==> src/rtl/wand_bus_tx.sv <==
// Wired-AND bus transmitter: waits for an idle line, sends start/data/stop bits
// MSB first, and drops out as soon as a released '1' is read back as '0'.
module wand_bus_tx #(
   parameter int DATA_W      = 8,
   parameter int BIT_CYCLES  = 4,
   parameter int IDLE_CYCLES = 4
) (
   input  logic              clk,
   input  logic              rst_n,
   input  logic              tx_valid,
   input  logic [DATA_W-1:0] tx_data,
   output logic              tx_ready,
   input  logic              bus_in,
   output logic              bus_drive_low,
   output logic              done,
   output logic              arb_lost,
   output logic              frame_err,
   output logic [2:0]        state_dbg
);

   localparam int BCW = (BIT_CYCLES > 1) ? $clog2(BIT_CYCLES) : 1;
   localparam int ICW = (IDLE_CYCLES > 1) ? $clog2(IDLE_CYCLES) : 1;
   localparam int IXW = (DATA_W > 1) ? $clog2(DATA_W) : 1;
   localparam logic [BCW-1:0] BIT_LAST  = BCW'(BIT_CYCLES - 1);
   localparam logic [ICW-1:0] IDLE_LAST = ICW'(IDLE_CYCLES - 1);
   localparam logic [IXW-1:0] IDX_LAST  = IXW'(DATA_W - 1);

   typedef enum logic [2:0] {
      S_IDLE      = 3'd0,
      S_WAIT_IDLE = 3'd1,
      S_START     = 3'd2,
      S_DATA      = 3'd3,
      S_STOP      = 3'd4
   } state_t;

   state_t              state_q, state_d;
   logic [BCW-1:0]      bit_cnt_q, bit_cnt_d;
   logic [ICW-1:0]      idle_cnt_q, idle_cnt_d;
   logic [IXW-1:0]      bit_idx_q, bit_idx_d;
   logic [DATA_W-1:0]   shift_q, shift_d;
   logic                ev_done, ev_lost, ev_ferr;
   logic                sample;

   logic tx_ready_q, tx_ready_d;
   logic drive_q, drive_d;
   logic done_q, done_d;
   logic arb_lost_q, arb_lost_d;
   logic frame_err_q, frame_err_d;

   // Handshake: a payload transfers on any rising edge where tx_valid && tx_ready;
   // tx_ready is high only in IDLE and tx_valid is ignored everywhere else.
   always_ff @(posedge clk) begin
      if (!rst_n) begin
         state_q     <= S_IDLE;
         bit_cnt_q   <= '0;
         idle_cnt_q  <= '0;
         bit_idx_q   <= '0;
         shift_q     <= '0;
         tx_ready_q  <= 1'b1;
         drive_q     <= 1'b0;
         done_q      <= 1'b0;
         arb_lost_q  <= 1'b0;
         frame_err_q <= 1'b0;
      end else begin
         state_q     <= state_d;
         bit_cnt_q   <= bit_cnt_d;
         idle_cnt_q  <= idle_cnt_d;
         bit_idx_q   <= bit_idx_d;
         shift_q     <= shift_d;
         tx_ready_q  <= tx_ready_d;
         drive_q     <= drive_d;
         done_q      <= done_d;
         arb_lost_q  <= arb_lost_d;
         frame_err_q <= frame_err_d;
      end
   end

   assign sample = (bit_cnt_q == BIT_LAST);

   always_comb begin
      state_d    = state_q;
      bit_cnt_d  = bit_cnt_q;
      idle_cnt_d = idle_cnt_q;
      bit_idx_d  = bit_idx_q;
      shift_d    = shift_q;
      ev_done    = 1'b0;
      ev_lost    = 1'b0;
      ev_ferr    = 1'b0;
      case (state_q)
         S_IDLE: begin
            if (tx_valid) begin
               shift_d    = tx_data;
               idle_cnt_d = '0;
               state_d    = S_WAIT_IDLE;
            end
         end
         S_WAIT_IDLE: begin
            if (!bus_in) begin
               idle_cnt_d = '0;
            end else if (idle_cnt_q == IDLE_LAST) begin
               idle_cnt_d = '0;
               bit_cnt_d  = '0;
               state_d    = S_START;
            end else begin
               idle_cnt_d = idle_cnt_q + 1'b1;
            end
         end
         S_START: begin
            if (sample) begin
               bit_cnt_d = '0;
               bit_idx_d = '0;
               state_d   = S_DATA;
            end else begin
               bit_cnt_d = bit_cnt_q + 1'b1;
            end
         end
         S_DATA: begin
            if (sample) begin
               bit_cnt_d = '0;
               // A released '1' read back low means another node owns the line.
               if (shift_q[DATA_W-1] && !bus_in) begin
                  ev_lost = 1'b1;
                  state_d = S_IDLE;
               end else if (bit_idx_q == IDX_LAST) begin
                  state_d = S_STOP;
               end else begin
                  bit_idx_d = bit_idx_q + 1'b1;
                  shift_d   = shift_q << 1;
               end
            end else begin
               bit_cnt_d = bit_cnt_q + 1'b1;
            end
         end
         S_STOP: begin
            if (sample) begin
               bit_cnt_d = '0;
               state_d   = S_IDLE;
               ev_done   = bus_in;
               ev_ferr   = !bus_in;
            end else begin
               bit_cnt_d = bit_cnt_q + 1'b1;
            end
         end
         default: state_d = S_IDLE;
      endcase
   end

   // Outputs are computed from the next state so the registered values line up
   // with the state they belong to.
   always_comb begin
      tx_ready_d  = (state_d == S_IDLE);
      drive_d     = (state_d == S_START) ||
                    ((state_d == S_DATA) && !shift_d[DATA_W-1]);
      done_d      = ev_done;
      arb_lost_d  = ev_lost;
      frame_err_d = ev_ferr;
   end

   assign tx_ready      = tx_ready_q;
   assign bus_drive_low = drive_q;
   assign done          = done_q;
   assign arb_lost      = arb_lost_q;
   assign frame_err     = frame_err_q;
   assign state_dbg     = state_q;

endmodule

==> config.mk <==
export PLATFORM = ihp-sg13g2
export DESIGN_NAME = wand_bus_tx
export DESIGN_NICKNAME = d
export VERILOG_FILES = /design/src/rtl/wand_bus_tx.sv
export SDC_FILE = /design/constraint.sdc
export NUM_CORES = 1
export LEC_CHECK = 0
export ABC_CLOCK_PERIOD_IN_PS = 1800
export BUFFER_PORTS_ARGS = -buffer_cell sg13g2_buf_2
export CORE_UTILIZATION = 30
export CTS_CLUSTER_DIAMETER = 200
export DETAILED_ROUTE_END_ITERATION = 7
export GPL_TIMING_DRIVEN = 0
export HOLD_SLACK_MARGIN = 0.05
export PLACE_DENSITY_LB_ADDON = 0.3
export RECOVER_POWER = 50
export SYNTH_ARGS = -nofsm -noshare
export SYNTH_HDL_FRONTEND = slang
export SYNTH_SLANG_ARGS = --single-unit
==> constraint.sdc <==
create_clock -name clk -period 1.8 [get_ports clk]
set_input_delay 0.09 -clock clk [delete_from_list [all_inputs] [get_ports clk]]
set_output_delay 0.09 -clock clk [all_outputs]
set_load 0.05 [all_outputs]
==> metrics.yaml, run 1 <==
sta:
  period_minus_slack_ns: 1.55
  rsz0062_at_grt: "false"
  tightest_slew_ns: 0.333
  post-route-period-util_pct: 86.2
  drv_slew: 0
  slew_headroom_pct: 86.7
  setup_tns_ns: 0
  drv_fanout: 0
  clock_skew_ns: 0.00357
  setup_ws_ns: 0.248
  final_hold_viol_count: 0
  fmaxAchievable_mhz: 644
  setup_violations: 0
floorplanning:
  nWellTaps: 0
  rows: 21
  die_h_um: 119
  fp.dieArea_mm2: 0.0141
  pin_count: 20
  start_util_pct: 31.9
  core_area_mm2: 0.00659
  die-width_um: 119
placed_design:
  place_congestion: 0.480
  place_hpwl_mm: 3.03
  io_buffers: 19
  post-place-ws_ns: 0.317
  dpl.cell_count: 177
critical_path:
  cp.required_ns: 1.87
  r2r-start: "state_dbg[0]"
  worstSetupPathType: "flip-flop to flip-flop"
  startpoint: "state_dbg[0]"
  worstPathArrival_ns: 1.62
  cp-start-kind: "flip-flop"
  crit_fanout: 8
  end_kind: "flip-flop"
  reg2reg_depth: 8
power_and_ir_drop:
  p_total_mw: 1.00
  ir_worst_vdd_v: 0.00321
  powerDensity_mw_per_mm2: 396
  p_leak_nw: 256
global_route:
  track_usage_pct: 4.16
  antenna_found_initial: 0
  first_global_vias: 1108
  overflow: 0
  grt_pass1_wl_mm: 6.47
  grt_max_degree: 9
clock_network:
  cts_sinks: 23
  clk_pin_slew_worst_paths_ns: 0.05
  cts-root-buf: "buf_4"
  cts.repair.resized: 0
  cts_tree: "done"
  h-tree-depth: 2
  cts_setup_buffers: 0
  numCtsBuffers: 5
  cts_hold_buf: 0
  cts_buffer_depth: 2
  insertion_delay_ns: 0.19
yosys:
  synth_seq_area_share_pct: 53.6
  yosys.cell_types.count: 25
  avgSynthCellArea_um2: 16.2
  syn_inst: 130
  synth_seq_cells: 23
  ys_warn_count: 1
  syn_area_mm2: 0.00210
route:
  vias: 1030
  firstDrtPassIters: 4
  ant_nets: 0
  drt_iter0_drc: 52
  drt-total-wl_mm: 3.98
  via_per_inst: 5.63
  wire_per_inst_um: 21.8
  drc: 0
layout:
  final_nets: 196
  fin_cells: 183
  area_delta_synth_final_pct: 20.1
  diodes: 0
  drive_gt1_share_pct: 10.4
  post-route-util_pct: 38.3
hold_path:
  hold_path_depth: 3
  hold_start: "tx_data[0]"
  hold_class: "primary input to flip-flop"
run:
  maxCapViolations: 0
status:
  status: "completed"
==> cell type report <==
type | count | area (um2)
clock inverter | 1 | 5.44
clock buffer | 5 | 72.6
fill | 449 | 4070
buffer | 4 | 29.0
multi-input combinational | 94 | 880
inverter | 8 | 43.5
tie | 23 | 167
sequential | 23 | 1130
timing repair buffer | 25 | 201
==> state kept, by name (all words and copies together) (netlist names) <==
register and flops:
bus_drive_low 1, bit_idx_q 3, idle_cnt_q 2, done 1, state_dbg 3, shift_q 8
tx_ready 1, frame_err 1, arb_lost 1, bit_cnt_q 2
==> worst max-delay path, stage by stage, from the launching register on <==
cell and delay, ns:
dfrbpq_1 0.18, buf_1 0.09, buf_1 0.17, nand3b_1 0.25
nor4_2 0.23, buf_1 0.23, nor2_2 0.13, nand2_1 0.06
a21oi_1 0.07
==> final timing paths <==
kind | endpoint | slack [ns]
worst max-delay path | shift_q[3] | 0.25
worst min-delay path | shift_q[0] | 0.07
worst max register to register | shift_q[3] | 0.25
worst min register to register | shift_q[6] | 0.31
==> per-layer routing <==
metal | wire length, um | vias to the layer above | global-route usage [%]
Metal4 | 21 | 0 | 0
Metal1 | - | 561 | -
Metal3 | 1890 | 5 | 7.40
Metal5 | 0 | - | 0
Metal2 | 2080 | 464 | 9.47
==> cell usage after synthesis (all sizes together) <==
| cell | count | share of area [%] |
|---|---|---|
| a21o | 1 | 0.60 |
| a21oi | 18 | 7.8 |
| a221oi | 1 | 0.69 |
| a22oi | 8 | 4.1 |
| and2 | 4 | 1.7 |
| and3 | 3 | 1.8 |
| buf | 4 | 2.2 |
| dfrbpq | 23 | 54 |
| inv | 8 | 2.1 |
| nand2 | 15 | 5.2 |
| nand2b | 5 | 2.2 |
| nand3 | 2 | 0.86 |
| nand3b | 1 | 0.60 |
| nand4 | 2 | 1.0 |
| nor2 | 10 | 3.6 |
| nor2b | 1 | 0.43 |
| nor3 | 6 | 2.6 |
| nor4 | 6 | 3.6 |
| o21ai | 9 | 3.9 |
| or2 | 1 | 0.43 |
| or3 | 1 | 0.69 |
| tiehi | 1 | 0.35 |
==> logic make-up after synthesis <==
group           count (synthesis)  synth area share [%]
simple gates                   57                  24.8
compound gates                 37                  17.1
flops                          23                  53.6
buf+inv                        12                  4.23
other cells                     1                 0.345
==> power by group <==
part           switching (mW)  internal (mW)
Clock                   0.115          0.104
Sequential            0.00471          0.706
Combinational          0.0464         0.0236
Total                   0.167          0.834
==> layout by cell type, fill, tap and decap left out <==
master,n
inv_1,9
nor2b_1,1
nor4_2,1
a21oi_1,18
nand2_1,15
nand3_1,2
a22oi_1,8
and2_1,4
or2_1,1
o21ai_1,9
buf_2,11
buf_1,18
tiehi,23
nand3b_1,1
a21o_1,1
nor2_2,1
or3_2,1
buf_4,5
a221oi_1,1
nand4_1,2
and3_1,3
nor2_1,9
nor4_1,5
nor3_1,6
nand2b_1,5
dfrbpq_1,23
==> stage by stage <==
stage,area (um2),hold WS [ns]
after global routing,2530,0.0785
after detailed placement,2480,0.283
after floorplan,2260,0.151
after CTS,2560,0.0724
final,2530,0.0747
after global placement,2430,0.268
Power figures use the tool's default switching activity.
==> run 2, diff against run 1 <==
--- a/config.mk
+++ b/config.mk
@@ -10,10 +10,11 @@
 export CORE_UTILIZATION = 30
 export CTS_CLUSTER_DIAMETER = 200
 export DETAILED_ROUTE_END_ITERATION = 7
-export GPL_TIMING_DRIVEN = 0
+export GPL_TIMING_DRIVEN = 1
 export HOLD_SLACK_MARGIN = 0.05
 export PLACE_DENSITY_LB_ADDON = 0.3
 export RECOVER_POWER = 50
+export REMOVE_ABC_BUFFERS = 1
 export SYNTH_ARGS = -nofsm -noshare
 export SYNTH_HDL_FRONTEND = slang
 export SYNTH_SLANG_ARGS = --single-unit
==> metrics.yaml, run 2 (same netlist as run 1, synthesis figures left out) <==
status:
  status: "completed"
placed_design:
  io_buffers: 19
  dpl.cell_count: 175
  post-place-ws_ns: 0.594
  place_hpwl_mm: 3.09
  place_congestion: 0.472
critical_path:
  path_delay_family: "simple AND/OR/NAND/NOR gates"
  worst-path-buf-inv: 1
  path_depth: 6
  cp.required_ns: 1.87
  reg2reg_depth: 6
  worstPathArrival_ns: 1.28
  slowest_delay_ns: 0.24
  regToRegSetupSlack_ns: 0.59
  end_kind: "flip-flop"
  crit_path_cell_trace: "nand3b_1, nor4_2, buf_1, nor2_2, nand2_1, a21oi_1"
  cp-start-kind: "flip-flop"
  worst_path_max_delay_cell: "nand3b_1"
  crit_fanout: 8
  worstSetupPathType: "flip-flop to flip-flop"
layout:
  fin_cells: 181
  top_register: "shift_q"
  diodes: 0
  drive_gt1_share_pct: 10.5
  largest_reg_flops: 8
  final_nets: 194
  area_delta_synth_final_pct: 19.4
  num-fill-cells: 446
  most-common-layout-cells: "23 x dfrbpq_1, 23 x tiehi, 18 x a21oi_1"
floorplanning:
  rows: 21
  die_h_um: 119
  die-width_um: 119
  pin_count: 20
  core_area_mm2: 0.00659
  fp.dieArea_mm2: 0.0141
  nWellTaps: 0
  start_util_pct: 31.9
sta:
  setup_violations: 0
  drv_fanout: 0
  drv_slew: 0
  final_hold_viol_count: 0
  tightest_slew_ns: 0.244
  rsz0062_at_grt: "false"
  setup_ws_ns: 0.588
  period_minus_slack_ns: 1.21
  fmaxAchievable_mhz: 825
  setup_tns_ns: 0
  slew_headroom_pct: 90.3
  clock_skew_ns: 0.000929
  post-route-period-util_pct: 67.4
  hold_slack_ns: 0.0724
global_route:
  first_global_vias: 1017
  overflow: 0
  track_usage_pct: 3.92
  grt_pass1_wl_mm: 6.08
  antenna_found_initial: 0
  grt_max_degree: 9
hold_path:
  hold_class: "primary input to flip-flop"
  hold_path_depth: 2
route:
  via_per_inst: 5.76
  ant_nets: 0
  firstDrtPassIters: 4
  drc: 0
  drt-total-wl_mm: 3.92
  wire_per_inst_um: 21.6
  drt_iter0_drc: 51
  vias: 1042
power_and_ir_drop:
  p_total_mw: 0.995
  powerDensity_mw_per_mm2: 396
  ir_worst_vdd_v: 0.00344
  p_leak_nw: 257
clock_network:
  h-tree-depth: 2
  numCtsBuffers: 5
  insertion_delay_ns: 0.19
  clk_pin_slew_worst_paths_ns: 0.04
  cts_tree: "done"
  cts_sinks: 23
  cts_hold_buf: 0
  cts.repair.resized: 0
  cts_setup_buffers: 0
  cts_buffer_depth: 2
  cts-root-buf: "buf_4"
run:
  maxCapViolations: 0
## run 2: power by group
group	internal [mW]	switching, mW	total [mW]
logic	0.0230	0.0445	0.0675
clock network	0.104	0.111	0.215
registers	0.706	0.00545	0.712
total	0.834	0.161	0.995
## run 2: layout make-up
class	instances	area (um2)	share of cell area [%]
clock inverter	1	5.44	0.217
multi-input combinational	94	880	35.0
tie	23	167	6.65
sequential	23	1130	44.9
timing repair buffer	27	216	8.60
inverter	8	43.5	1.73
clock buffer	5	72.6	2.89
## run 2: final timing paths
| path | from | end |
|---|---|---|
| max reg2reg | state_dbg[2] | shift_q[6] |
| min reg2reg | shift_q[3] | shift_q[3] |
| max | state_dbg[2] | shift_q[6] |
| min | bus_in | frame_err |
## run 2: stage by stage
stage | cell area (um2) | utilization (%)
2_1_floorplan | 2220 | -
3_5_place_dp | 2450 | 37.1
5_1_grt | 2510 | 38.1
3_3_place_gp | 2450 | 37.1
4_1_cts | 2530 | 38.3
6_report | 2510 | 38.1
## run 2: metal layers
metal | wire length [um] | vias up | track usage (%)
Metal5 | 0 | - | 0
Metal4 | 144 | 0 | 0
Metal3 | 1620 | 26 | 6.07
Metal2 | 2150 | 461 | 10.1
Metal1 | - | 555 | -
==> run 3, diff against run 2 <==
--- a/config.mk
+++ b/config.mk
@@ -5,7 +5,7 @@
 export SDC_FILE = /design/constraint.sdc
 export NUM_CORES = 1
 export LEC_CHECK = 0
-export ABC_CLOCK_PERIOD_IN_PS = 1800
+export ABC_CLOCK_PERIOD_IN_PS = 1000
 export BUFFER_PORTS_ARGS = -buffer_cell sg13g2_buf_2
 export CORE_UTILIZATION = 30
 export CTS_CLUSTER_DIAMETER = 200
==> constraint.sdc (replaced) <==
create_clock -name clk -period 1 [get_ports clk]
set_input_delay 0.05 -clock clk [delete_from_list [all_inputs] [get_ports clk]]
set_output_delay 0.05 -clock clk [all_outputs]
set_load 0.05 [all_outputs]
==> metrics.yaml, run 3 (same netlist as run 1, synthesis figures left out) <==
sta:
  setup_tns_ns: 0
  slew_headroom_pct: 91.1
  clock_skew_ns: 0.00380
  rsz0062_at_grt: "true"
  period_minus_slack_ns: 0.981
  drv_fanout: 0
  fmaxAchievable_mhz: 1020
  post-route-period-util_pct: 98.1
  setup_ws_ns: 0.0190
  final_hold_viol_count: 0
  drv_slew: 0
  setup_violations: 0
  hold_slack_ns: 0.0557
  tightest_slew_ns: 0.224
layout:
  most-common-layout-cells: "33 x buf_1, 23 x tiehi, 19 x dfrbpq_1"
  top_register: "shift_q"
  largest_reg_flops: 8
  diodes: 0
  area_delta_synth_final_pct: 40.1
  final_common_cell: "buf_1"
  final_nets: 224
  post-route-util_pct: 44.7
  drive_gt1_share_pct: 26.5
  final_area_mm2: 0.00295
global_route:
  grt_busiest_layer: "Metal2"
  grt_util_metal4_pct: 0
  track_usage_pct: 4.07
  use_metal3_pct: 6.28
  use_metal2_pct: 10.5
  overflow: 0
  first_global_vias: 1125
  grt_pass1_wl_mm: 6.44
  antenna_found_initial: 0
  grt_max_degree: 9
clock_network:
  h-tree-depth: 2
  cts_tree: "done"
  clk_pin_slew_worst_paths_ns: 0.05
  cts-root-buf: "buf_4"
  insertion_delay_ns: 0.19
  numCtsBuffers: 5
  cts_buffer_depth: 2
  cts_sinks: 23
critical_path:
  r2r-start: "state_dbg[1]"
  r2r-end: "shift_q[6]"
  setup.worst_path.end: "shift_q[6]"
  regToRegSetupSlack_ns: 0.02
  startpoint: "state_dbg[1]"
  worstSetupPathType: "flip-flop to flip-flop"
  crit_fanout: 8
  cp-start-kind: "flip-flop"
  end_kind: "flip-flop"
  worstPathArrival_ns: 1.05
  reg2reg_depth: 6
  cp.required_ns: 1.07
route:
  via_per_inst: 5.64
  ant_nets: 0
  drt-total-wl_mm: 4.26
  drc: 0
  wire_per_inst_um: 20.2
  vias: 1190
  firstDrtPassIters: 4
  drt_iter0_drc: 44
floorplanning:
  fp.dieArea_mm2: 0.0141
  core_area_mm2: 0.00659
  die_h_um: 119
  start_util_pct: 31.9
  pin_count: 20
  die-width_um: 119
  rows: 21
  nWellTaps: 0
hold_path:
  hold_path_depth: 2
  hold_class: "primary input to flip-flop"
placed_design:
  post-place-ws_ns: -0.0622
  place_hpwl_mm: 3.17
  place_congestion: 0.475
  io_buffers: 19
  place_area_mm2: 0.00260
power_and_ir_drop:
  ir_worst_vdd_v: 0.00498
  p_leak_nw: 238
  powerDensity_mw_per_mm2: 621
status:
  status: "completed"
run:
  maxCapViolations: 0
==> run 3: layer usage <==
metal   routed length [um]  up-vias
Metal1                   -      618
Metal2                2170      530
Metal3                1840       42
Metal4                 257        0
Metal5                   0        -
==> run 3: what timing repair did <==
| action | in CTS | in global routing |
|---|---|---|
| setup endpoints to repair | 12 | 18 |
| setup buffers | 3 | 7 |
| hold endpoints to repair | 2 | 0 |
| hold buffers | 2 | 0 |
| resized for setup | 8 | 30 |
| pin swaps | 3 | 23 |
==> run 3: worst min-delay path by stage <==
stage / slack, ns / from / end
after floorplan: 0.11 / bus_in / frame_err
after global placement: 0.23 / tx_data[0] / shift_q[0]
after detailed placement: 0.23 / tx_data[0] / shift_q[0]
after CTS: 0.06 / rst_n / tx_ready
after global routing: 0.07 / rst_n / tx_ready
final: 0.06 / rst_n / tx_ready
==> run 3: report_power, final <==
part           internal [mW]  switching (mW)
clock network          0.187           0.198
logic                 0.0677          0.0943
registers               1.27          0.0101
total                   1.53           0.303
==> run 3: layout make-up <==
class | count | area (um2)
fill | 421 | 3650
sequential | 23 | 1130
multi-input combinational | 94 | 983
timing repair buffer | 57 | 541
tie | 23 | 167
clock buffer | 5 | 72.6
inverter | 8 | 43.5
clock inverter | 1 | 5.44
==> run 3: critical path, stage by stage, from the launching register on <==
cell and delay (ns):
dfrbpq_2 0.20, nand3b_1 0.14, nor4_2 0.20, buf_8 0.13, nor2_2 0.08, nand2_1 0.05
a21oi_1 0.06
==> run 3: per-stage QoR <==
stage | cells | total power, mW
3_3_place_gp | 193 | 1.42
5_1_grt | 211 | 1.91
4_1_cts | 204 | 1.82
6_report | 211 | 1.83
2_1_floorplan | 148 | 1.37
3_5_place_dp | 193 | 1.42
